--- src/rtl/mac_rr_scheduler_pkg.sv ---
// rtl/mac_rr_scheduler_pkg.sv - shared sizing, operand and result types for the shared MAC scheduler
package mac_rr_scheduler_pkg;

  localparam int N_REQ         = 4;
  localparam int SIZE_A        = 8;
  localparam int SIZE_B        = 8;
  localparam int SIZE_C        = 8;
  localparam int SIZE_DATA_OUT = 16;
  localparam int OUT_DEPTH     = 4;
  localparam int ID_W          = $clog2(N_REQ);

  localparam int FIFO_AW = $clog2(OUT_DEPTH);
  localparam int CNT_W   = FIFO_AW + 1;

  function automatic int max_int(input int x, input int y);
    return (x > y) ? x : y;
  endfunction

  // Wide enough that the sum never wraps before the final truncation to SIZE_DATA_OUT.
  localparam int SUM_W = max_int(max_int(SIZE_A + SIZE_B, SIZE_C), SIZE_DATA_OUT) + 1;

  typedef struct packed {
    logic [SIZE_A-1:0] a;
    logic [SIZE_B-1:0] b;
    logic [SIZE_C-1:0] c;
    logic [ID_W-1:0]   id;
  } mac_op_t;

  typedef struct packed {
    logic [SIZE_DATA_OUT-1:0] data;
    logic [ID_W-1:0]          id;
  } mac_res_t;

endpackage

--- src/rtl/mac_rr_scheduler_mac_pipe.sv ---
// rtl/mac_rr_scheduler_mac_pipe.sv - two-stage unsigned A*B+C pipeline carrying the requester id and a valid bit
module mac_pipe
  import mac_rr_scheduler_pkg::*;
(
  input  logic     clk,
  input  logic     rst,
  input  logic     in_valid,
  input  mac_op_t  in_op,
  output logic     out_valid,
  output mac_res_t out_res
);

  mac_op_t          s1_op;
  logic             s1_valid;
  logic [SUM_W-1:0] sum;

  assign sum = SUM_W'(s1_op.a) * SUM_W'(s1_op.b) + SUM_W'(s1_op.c);

  always_ff @(posedge clk or posedge rst) begin
    if (rst) begin
      s1_valid  <= 1'b0;
      s1_op     <= '0;
      out_valid <= 1'b0;
      out_res   <= '0;
    end else begin
      s1_valid  <= in_valid;
      out_valid <= s1_valid;
      if (in_valid) begin
        s1_op <= in_op;
      end
      if (s1_valid) begin
        out_res.data <= SIZE_DATA_OUT'(sum);
        out_res.id   <= s1_op.id;
      end
    end
  end

endmodule

--- src/rtl/mac_rr_scheduler.sv ---
// rtl/mac_rr_scheduler.sv - round-robin sharing of one MAC pipeline with credit-gated issue into a tagged result FIFO
module mac_rr_scheduler
  import mac_rr_scheduler_pkg::*;
(
  input  logic                      clk,
  input  logic                      reset,
  input  logic [N_REQ-1:0]          req_valid,
  output logic [N_REQ-1:0]          req_ready,
  input  logic [N_REQ*SIZE_A-1:0]   req_a,
  input  logic [N_REQ*SIZE_B-1:0]   req_b,
  input  logic [N_REQ*SIZE_C-1:0]   req_c,
  output logic                      res_valid,
  input  logic                      res_ready,
  output logic [SIZE_DATA_OUT-1:0]  res_data,
  output logic [ID_W-1:0]           res_id,
  output logic                      busy
);

  logic [ID_W-1:0]    ptr;
  logic [ID_W-1:0]    grant;
  logic [ID_W-1:0]    idx;
  logic               grant_found;
  logic               credit_ok;
  logic               accept;
  logic               push;
  logic               pop;
  logic [1:0]         inflight;
  mac_op_t            op;
  mac_res_t           pipe_res;
  mac_res_t           mem [OUT_DEPTH];
  logic [FIFO_AW-1:0] wr_ptr;
  logic [FIFO_AW-1:0] rd_ptr;
  logic [CNT_W-1:0]   count;

  always_comb begin
    grant       = '0;
    grant_found = 1'b0;
    idx         = '0;
    for (int k = 0; k < N_REQ; k++) begin
      idx = ptr + ID_W'(k);
      if (!grant_found && req_valid[idx]) begin
        grant_found = 1'b1;
        grant       = idx;
      end
    end
  end

  // Registered counts only: a pop this cycle frees its credit next cycle.
  assign credit_ok = ((CNT_W+1)'(inflight) + (CNT_W+1)'(count)) < (CNT_W+1)'(OUT_DEPTH);

  always_comb begin
    req_ready = '0;
    if (!reset && grant_found && credit_ok) begin
      req_ready[grant] = 1'b1;
    end
  end

  assign accept = |(req_valid & req_ready);

  always_comb begin
    op    = '0;
    op.a  = req_a[grant*SIZE_A +: SIZE_A];
    op.b  = req_b[grant*SIZE_B +: SIZE_B];
    op.c  = req_c[grant*SIZE_C +: SIZE_C];
    op.id = grant;
  end

  mac_pipe u_pipe (
    .clk       (clk),
    .rst       (reset),
    .in_valid  (accept),
    .in_op     (op),
    .out_valid (push),
    .out_res   (pipe_res)
  );

  always_ff @(posedge clk or posedge reset) begin
    if (reset) begin
      ptr      <= '0;
      inflight <= '0;
    end else begin
      if (accept) begin
        ptr <= grant + ID_W'(1);
      end
      case ({accept, push})
        2'b10:   inflight <= inflight + 2'd1;
        2'b01:   inflight <= inflight - 2'd1;
        default: inflight <= inflight;
      endcase
    end
  end

  assign res_valid = (count != '0);
  assign pop       = res_valid && res_ready;
  assign res_data  = mem[rd_ptr].data;
  assign res_id    = mem[rd_ptr].id;
  assign busy      = (inflight != '0) || res_valid;

  always_ff @(posedge clk or posedge reset) begin
    if (reset) begin
      wr_ptr <= '0;
      rd_ptr <= '0;
      count  <= '0;
      for (int i = 0; i < OUT_DEPTH; i++) begin
        mem[i] <= '0;
      end
    end else begin
      if (push) begin
        mem[wr_ptr] <= pipe_res;
        wr_ptr      <= wr_ptr + FIFO_AW'(1);
      end
      if (pop) begin
        rd_ptr <= rd_ptr + FIFO_AW'(1);
      end
      case ({push, pop})
        2'b10:   count <= count + CNT_W'(1);
        2'b01:   count <= count - CNT_W'(1);
        default: count <= count;
      endcase
    end
  end

  push_never_full: assert property (@(posedge clk) disable iff (reset)
    !(push && (count == CNT_W'(OUT_DEPTH))));

endmodule
--- config.mk ---
export PLATFORM = ihp-sg13g2
export DESIGN_NAME = mac_rr_scheduler
export DESIGN_NICKNAME = d
export VERILOG_FILES = /design/src/rtl/mac_rr_scheduler_pkg.sv /design/src/rtl/mac_rr_scheduler_mac_pipe.sv /design/src/rtl/mac_rr_scheduler.sv
export SDC_FILE = /design/constraint.sdc
export NUM_CORES = 1
export LEC_CHECK = 0
export ABC_AREA = 1
export ABC_CLOCK_PERIOD_IN_PS = 3300
export BUFFER_PORTS_ARGS = -buffer_cell sg13g2_buf_2
export CAP_MARGIN = 20
export CORE_MARGIN = 18
export CORE_UTILIZATION = 60
export DETAILED_ROUTE_END_ITERATION = 8
export MAX_ROUTING_LAYER = Metal4
export PLACE_DENSITY_LB_ADDON = 0.25
export SLEW_MARGIN = 20
export SYNTH_ARGS = -nofsm -noshare
export SYNTH_HDL_FRONTEND = slang
export SYNTH_HIERARCHICAL = 1
export SYNTH_SLANG_ARGS = --single-unit
export TNS_END_PERCENT = 50
--- constraint.sdc ---
create_clock -name clk -period 3.3 [get_ports clk]
set_clock_uncertainty 0.1 [all_clocks]
set_input_delay 0.33 -clock clk [delete_from_list [all_inputs] [get_ports clk]]
set_output_delay 0.33 -clock clk [all_outputs]
set_load 0.03 [all_outputs]
==> reports/metrics.cfg, run 1 <==
[worst_setup_path]
critical_path.startpoint_type=flip-flop
crit_slowest_cell=buf_1
arrival_ns=2.80
worstPathMaxFanout=8
crit_path_max_incr_delay_ns=0.20
end_kind=flip-flop
critPathKind=flip-flop to flip-flop
worst_ep_required_time_ns=3.45
crit_top_cell=nand2_2
crit_chain=buf_1 > nand2_2 > xnor2_1 > xnor2_1 > xor2_1 > nand2_2 > nand3_1 > o21ai_1 > a21oi_2 > nor2_2 > nand2_2 > nand2_2 > nand2_2 > nand2_2 > nand2_2 > nand2_2 > nand3_1 > nand2_2 > nand3_1 > nand2_2 > nand3_1 > nand2_1 > nand2_2 > nand2_2

[synth]
synth_comb_area_leader=simple AND/OR/NAND/NOR gates
synth_compound_area_frac=0.1102
netlist_area_mm2=0.01756
ys_ff_latch=129
syn_inst=1380
syn_avg_cell_area_um2=12.73
synth_xor_area_frac=0.06943
muxShareOfSynthArea=0.01860
synth_cell_types=31
synth_nets=1483
synth_seq_area_share=0.3599
synth_simple_gate_area_share=0.3320
ys.flop_type=dfrbpq_1
ys_warn_count=4

[route]
drcViolationCount=0
ant_nets=0
vias_per_cell=5.691
finalWirelength_mm=33.38
drt-initial-drc-count=514
num_vias=9038
firstDrtPassIters=4
wl_per_cell_um=21.02

[sta]
setup_violations=0
post-route-period-util=0.8029
tns_ns=0
grt_setup_unrepaired=no
fmax_mhz=377.4
maxSlewHeadroom=0.8741
worst_pin_slew_ns=0.3156
drv_fanout=1
slew_viol_final=0
min_period_ns=2.650
hold_violations=0

[layout]
n_antenna_cell=0
areaGrowthSynthToFinish_pct=13.80
drive_gt1_frac=0.1776
fin_nets=1692
fillCellCount=1477

[clock_network]
cts_buffers=49
post_cts_resized=0
htree_num_levels=5
cts_setup_buffers=0
cts.sinks=129
cts.path.max_buffers=3
clkLatencyLatePin_ns=0.36
cts.hold.buffers_added=0
clk_pin_slew_worst_paths_ns=0.02
clock-root-buffer=buf_8
tritoncts=built

[grt]
antenna_found_initial=0
grt_pass1_wl_mm=54.55
grt_pass1_vias=9020
track_usage=0.1474
grt_max_degree=17
gr-total-overflow=0

[floorplanning]
floorplan.initialDensity=0.6059
die-area_mm2=0.04288
core_area_mm2=0.02899
num_io_pins=127
die_y_um=207.1
well_tap_count=0
fp.dieW_um=207.1
rows=45

[outcome]
violations=max-fanout violations
status=finished, violations left

[place]
dp_hpwl_mm=26.51
gp_congestion=0.8487
port_buffers=126

[worst_hold_path]
hold_class=input port to flip-flop

[flow_run]
drv_cap=0

-- critical path: cells and delay by family (launching register included) --
family | cells | cell delay (ns)
AND/OR/NAND/NOR | 18 | 1.30
flip-flops | 1 | 0.18
AO/OA/AOI/OAI | 2 | 0.32
buffers and inverters | 1 | 0.20
XOR/XNOR | 3 | 0.45
-- synthesized netlist by cell type, types with 22 or more instances --
| library cell | instances | share of area |
|---|---|---|
| o21ai_1 | 96 | 0.050 |
| xnor2_1 | 60 | 0.050 |
| nand3_1 | 67 | 0.035 |
| nor2_1 | 104 | 0.043 |
| a22oi_1 | 25 | 0.015 |
| dfrbpq_1 | 129 | 0.36 |
| nand2_1 | 314 | 0.13 |
| nand2_2 | 60 | 0.037 |
| nor3_1 | 51 | 0.026 |
| a21oi_1 | 77 | 0.040 |
| buf_1 | 34 | 0.014 |
| inv_1 | 169 | 0.052 |
| nor2b_1 | 44 | 0.023 |
| nor2b_2 | 22 | 0.016 |
| xor2_1 | 24 | 0.020 |
-- kinds of logic (layout without fill, tap and decap cells) --
kind of cell,count (synthesis),in the layout
AOI/OAI and AO/OA,205,205
and+or+nand+nor,700,700
DFF,129,129
buffers and inverters,244,452
xor gates and xnor gates,84,84
muxes,18,18
-- final timing paths --
path	cells after the start	endpoint	from	slack, ns
setup / recovery	24	u_pipe/out_res[17]	u_pipe/s1_op[19]	0.65
hold / removal	3	rd_ptr[0]	res_ready	0.10
setup reg to reg	24	u_pipe/out_res[17]	u_pipe/s1_op[19]	0.65
hold reg to reg	0	u_pipe/out_valid	u_pipe/s1_valid	0.17
max in group asynchronous	7	mem[30]	reset	1.85
min in group asynchronous	2	u_pipe/s1_op[0]	reset	0.25
-- routing by layer --
metal	routed length [um]	GRT usage
Metal4	1240	0
Metal3	14070	0.1622
Metal5	0	-
Metal2	18070	0.2758
-- metrics by stage --
stage	utilization	std cells	hold slack, ns	area (um^2)	setup slack (ns)
floorplan	-	1380	0.09107	17560	0.3712
global placement	0.6374	1538	0.1558	18480	0.7490
detailed placement	0.6374	1538	0.1586	18480	0.6840
CTS	0.6895	1588	0.07854	19990	0.6498
global route	0.6895	1588	0.08736	19990	0.3713
finish	0.6895	1588	0.1017	19990	0.6505
-- area by class of cell --
class / count / area [um^2] / area share
Timing Repair Buffer: 227 / 1878 / 0.09396
Clock buffer: 49 / 1504 / 0.07526
Clock inverter: 1 / 5.443 / 0.0002724
Multi-Input combinational cell: 1007 / 9312 / 0.4659
Inverter: 175 / 967.1 / 0.04839
Sequential cell: 129 / 6320 / 0.3162
-- layout by cell type (no fill, tap or decap), types with 13 or more instances in the layout --
| master | n |
|---|---|
| nor2_1 | 104 |
| buf_8 | 33 |
| nor2_2 | 13 |
| nand2_2 | 60 |
| nor2b_1 | 44 |
| xor2_1 | 24 |
| xnor2_1 | 60 |
| buf_16 | 16 |
| dfrbpq_1 | 129 |
| nand3_1 | 67 |
| inv_1 | 170 |
| o21ai_1 | 96 |
| buf_2 | 127 |
| nor3_1 | 51 |
| buf_1 | 100 |
| mux2_1 | 18 |
| a22oi_1 | 25 |
| a21oi_1 | 77 |
| nor2b_2 | 22 |
| nand2_1 | 314 |
-- sequential cells by signal, indices dropped and copies added (netlist names) --
register / cells
u_pipe/out_valid: 1
count: 3
rd_ptr: 2
u_pipe/s1_op: 26
u_pipe/out_res: 18
wr_ptr: 2
inflight: 2
mem: 72
ptr: 2
u_pipe/s1_valid: 1
Power of run 1 is not shown: default switching activity piles up to over one toggle a cycle in this logic, so the estimate is an artifact.
==> run 2, diff against run 1 <==
- ABC_AREA: 1 -> 0
- ABC_CLOCK_PERIOD_IN_PS: 3300 -> 2200
- CORE_UTILIZATION: 60 -> 54
- clock period: 3.3 -> 2.2 ns (I/O delays scaled with it)
==> reports/metrics.cfg, run 2 <==
[route]
finalWirelength_mm=31.60  ; -5.3%
ant_nets=0  ; unchanged
drt-initial-drc-count=311  ; -39%
drcViolationCount=0  ; unchanged
wl_metal2_mm=15.96  ; -12%
num_vias=8025  ; -11%
firstDrtPassIters=6  ; +2
wl_metal4_um=726  ; -41%
vias_per_cell=5.696  ; about the same
wl_metal3_mm=14.91  ; +6.0%
wl_per_cell_um=22.43  ; +6.7%

[sta]
slew_viol_final=0  ; unchanged
maxSlewHeadroom=0.7954  ; -0.07875
hold_violations=0  ; unchanged
grt_setup_unrepaired=yes
setup_slack_ns=-0.7900  ; -1.440 ns
fmax_mhz=334.5  ; -11%
whs_ns=0.09296  ; -0.008741 ns
drv_fanout=1  ; unchanged
min_period_ns=2.990  ; +0.3405 ns
post-route-period-util=1.359  ; +0.5562
worst_pin_slew_ns=0.5130  ; +0.1975 ns
setup_violations=11  ; +11

[clock_network]
tritoncts=built
htree_num_levels=5  ; unchanged
clk_pin_slew_worst_paths_ns=0.03  ; about the same
clock-root-buffer=buf_8
cts.sinks=129  ; unchanged
cts_buffers=49  ; unchanged
clkLatencyLatePin_ns=0.37  ; about the same
cts.path.max_buffers=3  ; unchanged

[grt]
grt_pass1_vias=8268  ; -8.3%
grt_pass1_wl_mm=50.46  ; -7.5%
gr-total-overflow=0  ; unchanged
grt_max_degree=17  ; unchanged
antenna_found_initial=0  ; unchanged
track_usage=0.1300  ; -0.01742

[synth]
netlist_area_mm2=0.01671  ; -4.9%
yosys-top-cells-count=dfrbpq_1 (129), mux2_1 (116), nand2_1 (116)
ys.flop_type=dfrbpq_1
synth.most_common_cell=dfrbpq_1
synth_area_leader_cell=dfrbpq_1
synth_nets=1045  ; -30%
synth_area_leaders=dfrbpq_1 (38%), mux2_1 (13%), mux4_1 (9.6%), xnor2_1 (7.9%), nand2_1 (5.0%)
syn_inst=942  ; -32%
synth_seq_area_share=0.3782  ; +0.01836
ys_ff_latch=129  ; unchanged
ys_warn_count=4  ; unchanged
synth_top_area_frac=0.3782  ; +0.01836
syn_avg_cell_area_um2=17.74  ; +39%
synth_cell_types=35  ; +13%

[worst_setup_path]
arrival_ns=3.14  ; +0.34 ns
worst_ep_required_time_ns=2.35  ; -1.10 ns
worstPathMaxFanout=5  ; -3
timing.rr.start=u_pipe/s1_op[10]
end_kind=flip-flop
ff2ff_path_depth=21  ; -13%
critical_path.startpoint_type=flip-flop
r2r_setup_slack_ns=-0.79  ; -1.44 ns
r2r-end=u_pipe/out_res[16]
critPathKind=flip-flop to flip-flop

[floorplanning]
rows=46  ; +2.2%
die_y_um=211.9  ; +2.3%
core_area_mm2=0.03046  ; +5.1%
die-area_mm2=0.04490  ; +4.7%
fp.dieW_um=211.9  ; +2.3%
num_io_pins=127  ; unchanged
floorplan.initialDensity=0.5485  ; -0.05740
well_tap_count=0  ; unchanged

[worst_hold_path]
hold_class=input port to flip-flop
min_from=req_b[7]
worstHoldEndpoint=u_pipe/s1_op[17]
whs_path_depth=4  ; +1

[layout]
top_register=mem
largest_register_ffs=72  ; unchanged
layout_common_cells=buf_1 (318), buf_2 (156), dfrbpq_1 (123)
drive_gt1_frac=0.1639  ; -0.01364
areaGrowthSynthToFinish_pct=27.67
fillCellCount=1400  ; -5.2%
reg_top3=mem (72), u_pipe/s1_op (26), u_pipe/out_res (18)
fin_nets=1512  ; -11%
n_antenna_cell=0  ; unchanged
final_common_cell=buf_1

[place]
gp_congestion=0.7885  ; -7.1%
dp_hpwl_mm=24.42  ; -7.9%
port_buffers=126  ; unchanged

[flow_run]
drv_cap=0  ; unchanged

[outcome]
status=finished, violations left
violations=max-fanout violations, negative setup slack

## run 2: cell count changes in the layout (fill, tap and decap cells not counted), sizes merged, moves of 23 or more
cell	delta
nor2b	-48
a21oi	-43
nor3	-39
mux2	+98
nor2	-62
o21ai	-23
nand3	-51
inv	-154
xnor2	+31
buf	+253
mux4	+42
nand2	-256
## run 2: worst max path at each step
stage / from / to
3_5_place_dp: u_pipe/s1_op[10] / u_pipe/out_res[16]
6_report: u_pipe/s1_op[10] / u_pipe/out_res[16]
4_1_cts: u_pipe/s1_op[10] / u_pipe/out_res[16]
2_1_floorplan: u_pipe/s1_op[11] / u_pipe/out_res[16]
3_3_place_gp: u_pipe/s1_op[19] / u_pipe/out_res[16]
5_1_grt: u_pipe/s1_op[10] / u_pipe/out_res[16]
## run 2: cells by family after synthesis
| logic type | share of synthesized area |
|---|---|
| XOR/XNOR | 0.1008 |
| AO/OA/AOI/OAI | 0.08912 |
| multiplexers | 0.2217 |
| AND/OR/NAND/NOR | 0.1534 |
| buffers and inverters | 0.05669 |
| flip-flops | 0.3782 |
## run 2: through the flow
stage | setup WS [ns] | cell area [um^2] | utilization | setup TNS (ns) | cells
finish | -0.7900 | 21330 | 0.7002 | -5.961 | 1409
global route | -1.059 | 21330 | 0.7002 | -8.891 | 1409
CTS | -0.7354 | 21290 | 0.6990 | -5.140 | 1406
detailed placement | -0.8161 | 19490 | 0.6397 | -4.872 | 1323
global placement | -0.7088 | 19480 | 0.6394 | -4.143 | 1322
floorplan | -0.6182 | 16800 | - | -2.971 | 942
## run 2: repair_timing
action / in CTS / in global routing
hold buffers: 2 / 0
gates resized for setup: 10 / 4
pin swaps: 25 / 13
endpoints found under the setup margin: 9 / 13
hold endpoints to repair: 3 / 0
setup buffers: 30 / 5
gates cloned: 0 / 0
## run 2: final cells by class
class | instances | area [um^2] | share of cell area
Multi-Input combinational cell | 727 | 9480 | 0.4444
Sequential cell | 129 | 6330 | 0.2968
Timing Repair Buffer | 481 | 3890 | 0.1824
Clock buffer | 50 | 1511 | 0.07085
Inverter | 21 | 114.3 | 0.005359
Clock inverter | 1 | 5.443 | 0.0002552
## run 2: worst max-delay path, stage by stage (launching register included)
cell and delay [ns]:
dfrbpq_2 0.20, a21o_1 0.14, a21o_1 0.13, a221oi_1 0.17
xnor2_1 0.15, buf_1 0.10, o21ai_1 0.12, o21ai_1 0.08
a221oi_1 0.17, buf_2 0.14, a21o_1 0.12, buf_1 0.07
a221oi_1 0.06, o21ai_1 0.10, nand4_1 0.15, buf_2 0.12
a221oi_1 0.18, o21ai_1 0.11, a21o_1 0.13, a22oi_1 0.13
xnor2_1 0.13, mux2_1 0.10
## run 2: layer usage
metal   track usage  up-vias  share of wire
Metal1            -     4382              -
Metal2       0.2203     3497           0.51
Metal3       0.1598      146           0.47
Metal4     0.001087        0          0.023
Metal5            -        -              0
Power of run 2 is left out for the same reason.
==> run 3, diff against run 2 <==
- ABC_CLOCK_PERIOD_IN_PS: 2200 -> 2540
- clock period: 2.2 -> 2.54 ns (I/O delays scaled with it)
==> reports/metrics.cfg, run 3 (synthesis gave the netlist of run 2 again) <==
[sta]
worst_pin_slew_ns=0.7093  ; +0.1963 ns
setup_violations=7  ; -4
drv_fanout=1  ; unchanged
slew_viol_final=0  ; unchanged
setup_slack_ns=-0.4467  ; +0.3432 ns
hold_violations=0  ; unchanged
post-route-period-util=1.176  ; -0.1832
maxSlewHeadroom=0.7171  ; -0.07829
grt_setup_unrepaired=yes
fmax_mhz=334.8  ; +0.11%
min_period_ns=2.987  ; -0.003231 ns

[route]
drcViolationCount=0  ; unchanged
vias_per_cell=5.844  ; +2.6%
wl_per_cell_um=23.39  ; +4.3%
finalWirelength_mm=31.41  ; -0.59%
drt-initial-drc-count=363  ; +17%
num_vias=7849  ; -2.2%
firstDrtPassIters=5  ; -1
ant_nets=0  ; unchanged

[worst_setup_path]
worstSetupStartpoint=u_pipe/s1_op[10]
cp.buffers_inverters=4  ; unchanged
critPathTopFamily=compound AO/OA/AOI/OAI gates
worstPathMaxFanout=8  ; +3
critPathKind=flip-flop to flip-flop
crit_cells=20  ; -4.8%
worst_ep_required_time_ns=2.68  ; +0.33 ns
worstSetupEndpoint=u_pipe/out_res[16]
crit_chain=buf_4 > a22oi_1 > o21ai_1 > xnor2_1 > xnor2_1 > xnor2_1 > xnor2_1 > buf_1 > and2_1 > a221oi_1 > o21ai_1 > nand4_1 > buf_2 > a221oi_1 > buf_1 > o21ai_1 > a21o_1 > a22oi_1 > xnor2_1 > mux2_1
r2r_setup_slack_ns=-0.45  ; +0.34 ns
r2r-end=u_pipe/out_res[16]
arrival_ns=3.13  ; about the same
end_kind=flip-flop
crit_top_cell=xnor2_1
crit_path_max_incr_delay_ns=0.25  ; +0.05 ns
ff2ff_path_depth=20  ; -4.8%
critical_path.startpoint_type=flip-flop
crit_slowest_cell=xnor2_1
timing.rr.start=u_pipe/s1_op[10]

[outcome]
violations=max-fanout violations, negative setup slack
status=finished, violations left

[layout]
drive_gt1_frac=0.1690  ; +0.005079
layout_common_cells=buf_1 (251), buf_2 (154), dfrbpq_1 (124)
final_common_cell=buf_1
n_antenna_cell=0  ; unchanged
fin_nets=1447  ; -4.3%
top_register=mem
largest_register_ffs=72  ; unchanged
areaGrowthSynthToFinish_pct=24.68
stdcell_area_mm2=0.02083  ; -2.3%
reg_top3=mem (72), u_pipe/s1_op (26), u_pipe/out_res (18)

[floorplanning]
num_io_pins=127  ; unchanged
fp.dieW_um=211.9  ; unchanged
die-area_mm2=0.04490  ; unchanged
core_area_mm2=0.03046  ; unchanged
well_tap_count=0  ; unchanged
rows=46  ; unchanged
die_y_um=211.9  ; unchanged
floorplan.initialDensity=0.5485  ; unchanged

[grt]
track_usage=0.1289  ; -0.001080
antenna_found_initial=0  ; unchanged
grt_max_degree=17  ; unchanged
grt_pass1_vias=7966  ; -3.7%
grt_pass1_wl_mm=49.50  ; -1.9%
gr-total-overflow=0  ; unchanged

[clock_network]
htree_num_levels=5  ; unchanged
cts_buffers=49  ; unchanged
clkLatencyLatePin_ns=0.38  ; about the same
cts.path.max_buffers=3  ; unchanged
cts.sinks=129  ; unchanged
tritoncts=built
clock-root-buffer=buf_8
clk_pin_slew_worst_paths_ns=0.03  ; about the same

[place]
dp_hpwl_mm=24.38  ; -0.15%
port_buffers=126  ; unchanged
place_area_mm2=0.01920  ; -1.5%
gp_congestion=0.7903  ; +0.23%

[worst_hold_path]
hold_class=input port to flip-flop

[flow_run]
drv_cap=0  ; unchanged

==> run 3: cell types whose count changed in the layout (fill, tap and decap cells not counted), moves of 2 or more <==
cell	delta
a21oi_1	+2
a21oi_2	-2
buf_1	-67
buf_2	-2
buf_4	+5
buf_8	-2
==> run 3: layout make-up <==
cell class	instances	area, um^2
repair buffers	416	3418
multi-input cells	727	9462
fillers	1416	9631
clock buffers	49	1504
inverters	21	114.3
flip-flops and latches	129	6329
clock inverters	1	5.443
==> run 3: tightest hold or removal path: cells and delay by family <==
family   cells  cell delay, ns
buf+inv      1            0.05
mux          2            0.22
==> run 3: repair_timing <==
| item | 4_1_cts | 5_1_grt |
|---|---|---|
| resized for setup | 4 | 4 |
| endpoints found under the hold margin | 3 | 1 |
| setup buffers | 3 | 7 |
| pin swaps | 12 | 21 |
| hold buffers | 1 | 1 |
| setup endpoints to repair | 7 | 8 |
==> run 3: worst min-delay path by stage <==
stage	start	to	slack (ns)	cells past startpoint
4_1_cts	reset	u_pipe/s1_valid	0.002	2
2_1_floorplan	u_pipe/s1_valid	u_pipe/out_valid	0.09	0
3_3_place_gp	inflight[1]	inflight[1]	0.20	1
5_1_grt	req_c[14]	u_pipe/s1_op[8]	0.06	3
3_5_place_dp	wr_ptr[0]	wr_ptr[0]	0.21	1
6_report	req_b[10]	u_pipe/s1_op[12]	0.12	3
==> run 3: metal layers <==
metal	routed length (um)	part of all wire	GRT usage	up-vias
Metal5	0	0	-	-
Metal4	805	0.026	0.0003953	0
Metal3	14550	0.46	0.1576	146
Metal2	16050	0.51	0.2202	3451
Metal1	-	-	-	4252
==> run 3: per-stage QoR <==
step	util	TNS [ns]	std cells	setup slack, ns	hold WS (ns)
after floorplan	-	-0.8400	942	-0.2783	0.09107
after global placement	0.6301	-1.576	1281	-0.3390	0.2034
after detailed placement	0.6301	-2.197	1281	-0.4542	0.2096
after CTS	0.6813	-1.788	1335	-0.3898	0.001601
after global routing	0.6839	-4.167	1343	-0.7547	0.05681
final	0.6839	-2.041	1343	-0.4467	0.1158
Power of run 3 is left out for the same reason.
